<file path="config.mk">
export PLATFORM = ihp-sg13g2
export DESIGN_NAME = fb_arbiter
export DESIGN_NICKNAME = d
export VERILOG_FILES = /design/src/rtl/fb_pkg.sv /design/src/rtl/fb_swap_ctrl.sv /design/src/rtl/fb_arbiter.sv
export SDC_FILE = /design/constraint.sdc
export NUM_CORES = 1
export LEC_CHECK = 0
export ABC_AREA = 0
export BUFFER_PORTS_ARGS = -buffer_cell sg13g2_buf_4
export CELL_PAD_IN_SITES_DETAIL_PLACEMENT = 0
export CELL_PAD_IN_SITES_GLOBAL_PLACEMENT = 2
export CORE_MARGIN = 25
export CORE_UTILIZATION = 21
export CTS_CLUSTER_DIAMETER = 50
export CTS_CLUSTER_SIZE = 5
export DETAILED_ROUTE_END_ITERATION = 8
export PLACE_DENSITY_LB_ADDON = 0.3
export SYNTH_ARGS = -nofsm -noshare
export SYNTH_HDL_FRONTEND = slang
export SYNTH_SLANG_ARGS = --single-unit
export TNS_END_PERCENT = 1
</file>
<file path="constraint.sdc">
create_clock -name clk -period 2 [get_ports clk]
set_clock_uncertainty 0.1 [all_clocks]
set_input_delay 0.4 -clock clk [delete_from_list [all_inputs] [get_ports clk]]
set_output_delay 0.4 -clock clk [all_outputs]
set_load 0.02 [all_outputs]
</file>
<file path="src/rtl/fb_pkg.sv">
// Shared framebuffer geometry, pixel word layout and swap FSM state type.
package fb_pkg;

    localparam int PANEL_COLS     = 64;
    localparam int PANEL_ROWPAIRS = 16;
    localparam int FB_ADDR_W      = $clog2(PANEL_COLS * PANEL_ROWPAIRS);
    localparam int FB_DATA_W      = 6;

    typedef struct packed {
        logic r1;
        logic g1;
        logic b1;
        logic r2;
        logic g2;
        logic b2;
    } pixel_pair_t;

    typedef enum logic [0:0] {
        RUN       = 1'b0,
        SWAP_WAIT = 1'b1
    } swap_state_e;

endpackage

</file>
<file path="src/rtl/fb_swap_ctrl.sv">
// Bank swap controller: holds a finished frame until the scanner reaches a safe
// swap point, then flips the displayed bank.
module fb_swap_ctrl
    import fb_pkg::*;
(
    input  logic clk,
    input  logic rst_n,
    input  logic i_frame_done,
    input  logic i_frame_start,
    output logic o_front_bank,
    output logic o_swap_pend,
    output logic o_overrun
);

    swap_state_e r_state;
    logic        r_front_bank;
    logic        r_swap_pend;
    logic        r_overrun;

    // Swap FSM with registered front_bank / swap_pend / sticky overrun
    always_ff @(posedge clk or negedge rst_n) begin
        if (!rst_n) begin
            r_state      <= RUN;
            r_front_bank <= 1'b0;
            r_swap_pend  <= 1'b0;
            r_overrun    <= 1'b0;
        end else begin
            case (r_state)
                RUN: begin
                    // A coincident frame_start is ignored: the new frame must wait a full scan
                    if (i_frame_done) begin
                        r_state     <= SWAP_WAIT;
                        r_swap_pend <= 1'b1;
                    end else begin
                        r_state     <= RUN;
                        r_swap_pend <= 1'b0;
                    end
                end
                SWAP_WAIT: begin
                    if (i_frame_done) begin
                        r_overrun <= 1'b1;
                    end
                    if (i_frame_start) begin
                        r_state      <= RUN;
                        r_swap_pend  <= 1'b0;
                        r_front_bank <= ~r_front_bank;
                    end else begin
                        r_state      <= SWAP_WAIT;
                        r_swap_pend  <= 1'b1;
                    end
                end
                default: begin
                    r_state     <= RUN;
                    r_swap_pend <= 1'b0;
                end
            endcase
        end
    end

    assign o_front_bank = r_front_bank;
    assign o_swap_pend  = r_swap_pend;
    assign o_overrun    = r_overrun;

endmodule

</file>
<file path="src/rtl/fb_arbiter.sv">
// Single-port double-buffered framebuffer arbiter: scanner reads the front bank,
// SPI loader writes the back bank, with a starvation bound on the writer.
module fb_arbiter
    import fb_pkg::*;
#(
    parameter int ADDR_W       = FB_ADDR_W,
    parameter int DATA_W       = FB_DATA_W,
    parameter int STARVE_LIMIT = 8
) (
    input  logic              clk,
    input  logic              rst_n,
    input  logic              i_rd_req,
    input  logic [ADDR_W-1:0] i_rd_addr,
    output logic              o_rd_gnt,
    output logic              o_rd_valid,
    output logic [DATA_W-1:0] o_rd_data,
    input  logic              i_wr_req,
    input  logic [ADDR_W-1:0] i_wr_addr,
    input  logic [DATA_W-1:0] i_wr_data,
    output logic              o_wr_gnt,
    input  logic              i_frame_done,
    input  logic              i_frame_start,
    output logic [ADDR_W:0]   o_ram_addr,
    output logic              o_ram_we,
    output logic [DATA_W-1:0] o_ram_wdata,
    input  logic [DATA_W-1:0] i_ram_rdata,
    output logic              o_front_bank,
    output logic              o_swap_pend,
    output logic              o_overrun
);

    localparam int              CNT_W   = $clog2(STARVE_LIMIT + 1);
    localparam logic [CNT_W-1:0] CNT_MAX = CNT_W'(STARVE_LIMIT);

    logic             w_front_bank;
    logic             w_swap_pend;
    logic             w_wr_ok;
    logic             w_force_wr;
    logic             w_rd_gnt;
    logic             w_wr_gnt;
    logic [CNT_W-1:0] r_starve_cnt;
    logic             r_rd_valid;

    fb_swap_ctrl u_swap_ctrl (
        .clk           (clk),
        .rst_n         (rst_n),
        .i_frame_done  (i_frame_done),
        .i_frame_start (i_frame_start),
        .o_front_bank  (w_front_bank),
        .o_swap_pend   (w_swap_pend),
        .o_overrun     (o_overrun)
    );

    // Grant decision: reader has priority unless the writer has hit its starvation bound
    always_comb begin
        w_wr_ok    = 1'b0;
        w_force_wr = 1'b0;
        w_rd_gnt   = 1'b0;
        w_wr_gnt   = 1'b0;
        if (rst_n) begin
            w_wr_ok    = i_wr_req & ~w_swap_pend;
            w_force_wr = w_wr_ok & (r_starve_cnt == CNT_MAX);
            w_rd_gnt   = i_rd_req & ~w_force_wr;
            w_wr_gnt   = w_wr_ok & (~i_rd_req | w_force_wr);
        end else begin
            w_rd_gnt   = 1'b0;
            w_wr_gnt   = 1'b0;
        end
    end

    // RAM port mux: idle cycles leave the address on the read path
    always_comb begin
        o_ram_addr  = {w_front_bank, i_rd_addr};
        o_ram_we    = 1'b0;
        o_ram_wdata = {DATA_W{1'b0}};
        if (w_wr_gnt) begin
            o_ram_addr  = {~w_front_bank, i_wr_addr};
            o_ram_we    = 1'b1;
            o_ram_wdata = i_wr_data;
        end else begin
            o_ram_we    = 1'b0;
        end
    end

    // Count consecutive denied write-request cycles, saturating at the limit
    always_ff @(posedge clk or negedge rst_n) begin
        if (!rst_n) begin
            r_starve_cnt <= {CNT_W{1'b0}};
        end else if (!w_wr_ok || w_wr_gnt) begin
            r_starve_cnt <= {CNT_W{1'b0}};
        end else if (r_starve_cnt < CNT_MAX) begin
            r_starve_cnt <= r_starve_cnt + CNT_W'(1);
        end else begin
            r_starve_cnt <= CNT_MAX;
        end
    end

    // Read data returns one cycle after the grant
    always_ff @(posedge clk or negedge rst_n) begin
        if (!rst_n) begin
            r_rd_valid <= 1'b0;
        end else begin
            r_rd_valid <= w_rd_gnt;
        end
    end

    assign o_rd_gnt     = w_rd_gnt;
    assign o_wr_gnt     = w_wr_gnt;
    assign o_rd_valid   = r_rd_valid;
    assign o_rd_data    = i_ram_rdata;
    assign o_front_bank = w_front_bank;
    assign o_swap_pend  = w_swap_pend;

endmodule

</file>
After elaboration in Yosys (flattened, before gate mapping) --
Cells that the tools add are included.
Operators by class: $add $sub $neg 1, order comparisons 1, equality and inequality tests 1, muxes and demuxes 11, bitwise gates (word level) 9, reductions and logical operators 4
Operators by type and width (count):
- two-way mux 11 bit | 1
- two-way mux 4 bit | 2
- two-way mux 1 bit | 6
- two-way mux 6 bit | 1
- adder 4 x 1 -> 4 bit, second input constant | 1
- AND 1 bit | 4
- == test 4 bit, second input constant | 1
- less-than comparator 4 bit, second input constant | 1
- NOT 1 bit | 4
- AND reduction 2 bit | 2
- case mux 1 bit (2 select lines) | 1
- logical NOT 1 bit | 1
- logical OR 1 bit | 1
- bitwise OR 1 bit | 1
Word-level totals: register bits after elaboration 8, input port bits 38, output and inout bits 30

Logic depth before layout (Yosys ltp) --
depth in word-level cells 8, mapped depth 6

Hierarchy --
From an unflattened synthesis, not the netlist that was laid out.
Second synthesis, totals: cell total of the unflattened synthesis 60, area total of the unflattened synthesis 1039.7 um2
By module, submodules not included:
- fb_arbiter | times used 1, cells each 52, area each 831.0 um2, sequential area each 244.9 um2
- fb_swap_ctrl | times used 1, cells each 8, area each 208.7 um2, sequential area each 147.0 um2

Worst setup path after synthesis --
No wires, ideal clock.
kind in2out, start point input i_wr_req, end point output o_ram_addr[8], arrival time 1.086 ns, path slack 0.414 ns, stages on the path 6, path buffers 2, path through nor2b_2 and2_2 nor2b_2 buf_8 buf_16 mux2_1
Between the ends: longest elaborated chain between the ends 6
Ends and longest elaborated chain:
- start, declared | line fb_arbiter.sv:17 | input logic i_wr_req,
- AND 1 bit (*) | line fb_arbiter.sv:61 | w_wr_ok = i_wr_req & ~w_swap_pend;
- AND 1 bit | line fb_arbiter.sv:62 | w_force_wr = w_wr_ok & (r_starve_cnt == CNT_MAX);
- bitwise OR 1 bit | line fb_arbiter.sv:64 | w_wr_gnt = w_wr_ok & (~i_rd_req | w_force_wr);
- AND 1 bit (*) | line fb_arbiter.sv:64
- two-way mux 1 bit (*) | line fb_arbiter.sv:60 | if (rst_n) begin
- two-way mux 11 bit (*) | line fb_arbiter.sv:76 | if (w_wr_gnt) begin
- end, declared | line fb_arbiter.sv:23 | output logic [ADDR_W:0] o_ram_addr,
Mark *: on every way between the ends. The rest lies on a longest branch, timed or not.

Worst setup path in the final report --
start point input i_wr_req, end point output o_ram_addr[5]
Same word-level chain as after synthesis.

==> flow_metrics.tcl <==
set metrics [dict create \
    viasPerCell 5.06 \
    setup_viol 0 \
    setup_tns_ps 0 \
    numCtsBuffers 3 \
    ios 68 \
    cts-root-buf "buf_4" \
    ys_types 21 \
    dieArea_um2 14500 \
    grt_max_degree 9 \
    layout-drive-gt1-share 0.623 \
    synth_top_area_frac 0.378 \
    diodes 0 \
    antenna_found_initial 0 \
    synth_comb_area_leader "multiplexers" \
    status "complete, no violations" \
    synth_flop_cell "dfrbpq_1" \
    crit_path_max_fanout 5 \
    clk_pin_slew_worst_paths_ps 40 \
    gp_congestion 0.604 \
    grt_pass1_vias 625 \
    yosysWarningCount 1 \
    yosys.area_share.simple 0.175 \
    peakVddDrop_mv 1.98 \
    cts_hold_buf 0 \
    dr_wl_metal4_um 2 \
    core-area_um2 4740 \
    hold_path_class "flip-flop to flip-flop" \
    synth.yosys.seq_area_share 0.378 \
    drv_fanout 0 \
    taps 0 \
    die-width_um 120 \
    avgSynthCellArea_um2 17.3 \
    fmax_mhz 541 \
    vias 577 \
    grt.busiest_layer "Metal3" \
    ant_nets 0 \
    use_metal3 0.0706 \
    finalCriticalPeriod_ps 1850 \
    route.detailed.drc 0 \
    relSlewSlack 0.905 \
    yosys.area.top_type "dfrbpq_1" \
    metal2_usage 0.0568 \
    dp_hpwl_mm 3.21 \
    switching_power_uw 101 \
    synth_seq_cells 8 \
    cts_buffer_depth 2 \
    final_hold_viol_count 0 \
    cp-start-kind "input pin" \
    initialDrtViolationCount 16 \
    wl_per_cell_um 30.6 \
    cts_resized 0 \
    die_h_um 120 \
    whs_ps 187 \
    port_buffers 55 \
    syn_inst 60 \
    clock-sinks 8 \
    netlist_top_cells_area "dfrbpq_1, mux2_2, and2_1, mux2_1, buf_1" \
    drv_cap 0 \
    synth_area_um2 1040 \
    cts_setup_buffers 0 \
    fill_cells 300 \
    synthMuxAreaShare 0.206 \
    p_per_area_nw_per_um2 263 \
    cts_tree "built" \
    power_switching_share 0.212 \
    wl_mm 3.48 \
    grt_usage 0.0325 \
    grt.overflow.total 0 \
    placementRows 18 \
    crit_path_end_kind "output pin" \
    p_int_uw 376 \
    synth_compound_area_frac 0.0490 \
    p_comb_frac 0.311 \
    worstSetupPathType "input pin to output pin" \
    rsz0062_at_grt "no" \
    synth_common_cells "dfrbpq_1, mux2_2, buf_1" \
    power_frac_seq 0.504 \
    period_share 0.924 \
    initial_core_util 0.219 \
    leakagePower_nw 200 \
    grt_pass1_wl_mm 4.88 \
    cp.required_ps 1500 \
    clk_latency_ps 160 \
    syn-num-nets 98 \
    syn_to_final_growth_pct 74.7 \
    drtPass1Iterations 4 \
    wl_metal3_mm 2.19 \
    slew_viol_final 0 \
    synth_xor_area_frac 0.0559 \
    p_clk_frac 0.185 \
    num-nets-final 154 \
    arrival_ps 1350 \
    worstMarginPinSlew_ps 239 \
    htree_levels 1 \
    metal2Wirelength_mm 1.29 \
    metal4_usage 0 \
]
-- layout by cell type, fill, tap and decap left out --
cell | netlist | final
a21o_1 | 1 | 1
nor2_1 | 4 | 4
and3_1 | 1 | 1
nor2b_2 | 2 | 2
nand2_1 | 3 | 3
xnor2_1 | 3 | 3
and2_1 | 6 | 6
a221oi_1 | 1 | 1
xor2_1 | 1 | 1
nor2b_1 | 1 | 1
a21oi_2 | 1 | 1
inv_1 | 4 | 4
mux2_1 | 3 | 3
buf_8 | 1 | 1
nand3_1 | 2 | 2
o21ai_1 | 1 | 1
buf_4 | 0 | 58
buf_1 | 7 | 4
mux2_2 | 8 | 8
dfrbpq_1 | 8 | 8
and2_2 | 1 | 1
-- state kept, by name, summed over array words and instances, names as in the netlist --
register                  count
o_rd_valid                    1
u_swap_ctrl.o_overrun         1
u_swap_ctrl.o_swap_pend       1
r_starve_cnt                  4
u_swap_ctrl.o_front_bank      1
-- layer usage --
metal | vias to the layer above | part of all wire
Metal5 | - | 0
Metal4 | 0 | 0.00057
Metal3 | 2 | 0.63
Metal2 | 270 | 0.37
Metal1 | 305 | -
-- metrics by stage --
| stage | setup WS (ps) | instance area [um^2] | instances | power [mW] | util |
|---|---|---|---|---|---|
| 5_1_grt | 71.6 | 1810 | 114 | 0.497 | 0.383 |
| 3_3_place_gp | 167 | 1770 | 111 | 0.393 | 0.374 |
| 6_report | 152 | 1810 | 114 | 0.477 | 0.383 |
| 2_1_floorplan | 414 | 1040 | 60 | 0.306 | - |
| 4_1_cts | 133 | 1810 | 114 | 0.482 | 0.383 |
| 3_5_place_dp | 136 | 1770 | 111 | 0.392 | 0.374 |
-- layout make-up --
class                           instances  area [um^2]  area share
Inverter                                4         21.8      0.0120
Multi-Input combinational cell         39          504       0.278
Sequential cell                         8          392       0.216
Clock buffer                            3         43.5      0.0240
Timing Repair Buffer                   60          851       0.469
-- cell families (layout without fill, tap and decap cells) --
group,after synthesis,count (layout)
buf+inv,13,67
mux,11,11
simple gates,20,20
compound gates,4,4
flops,8,8
xor+xnor,4,4
-- critical path, cell delays in order --
cell and delay, ps:
buf_4 60, nor2b_2 100, and2_2 120, nor2b_2 190, buf_1 170, mux2_2 210
buf_4 90
-- worst paths after layout --
path                                          from  slack (ps)  cells after the start               endpoint
max                                       i_wr_req         150                      7          o_ram_addr[5]
min                          u_swap_ctrl.o_overrun         190                      1  u_swap_ctrl.o_overrun
max reg2reg                u_swap_ctrl.o_swap_pend        1140                      4        r_starve_cnt[1]
min reg2reg                  u_swap_ctrl.o_overrun         190                      1  u_swap_ctrl.o_overrun
max in group asynchronous                    rst_n        1190                      2        r_starve_cnt[2]
min in group asynchronous                    rst_n         590                      2        r_starve_cnt[0]
-- power by group through the flow --
stage               combinational, mW  clock, mW  sequential, mW
finish                          0.148     0.0884           0.240
floorplan                      0.0579          0           0.248
detailed placement              0.150          0           0.243
global route                    0.157     0.0987           0.242
global placement                0.150          0           0.242
CTS                             0.150     0.0916           0.241
Power figures use the tool's default switching activity.
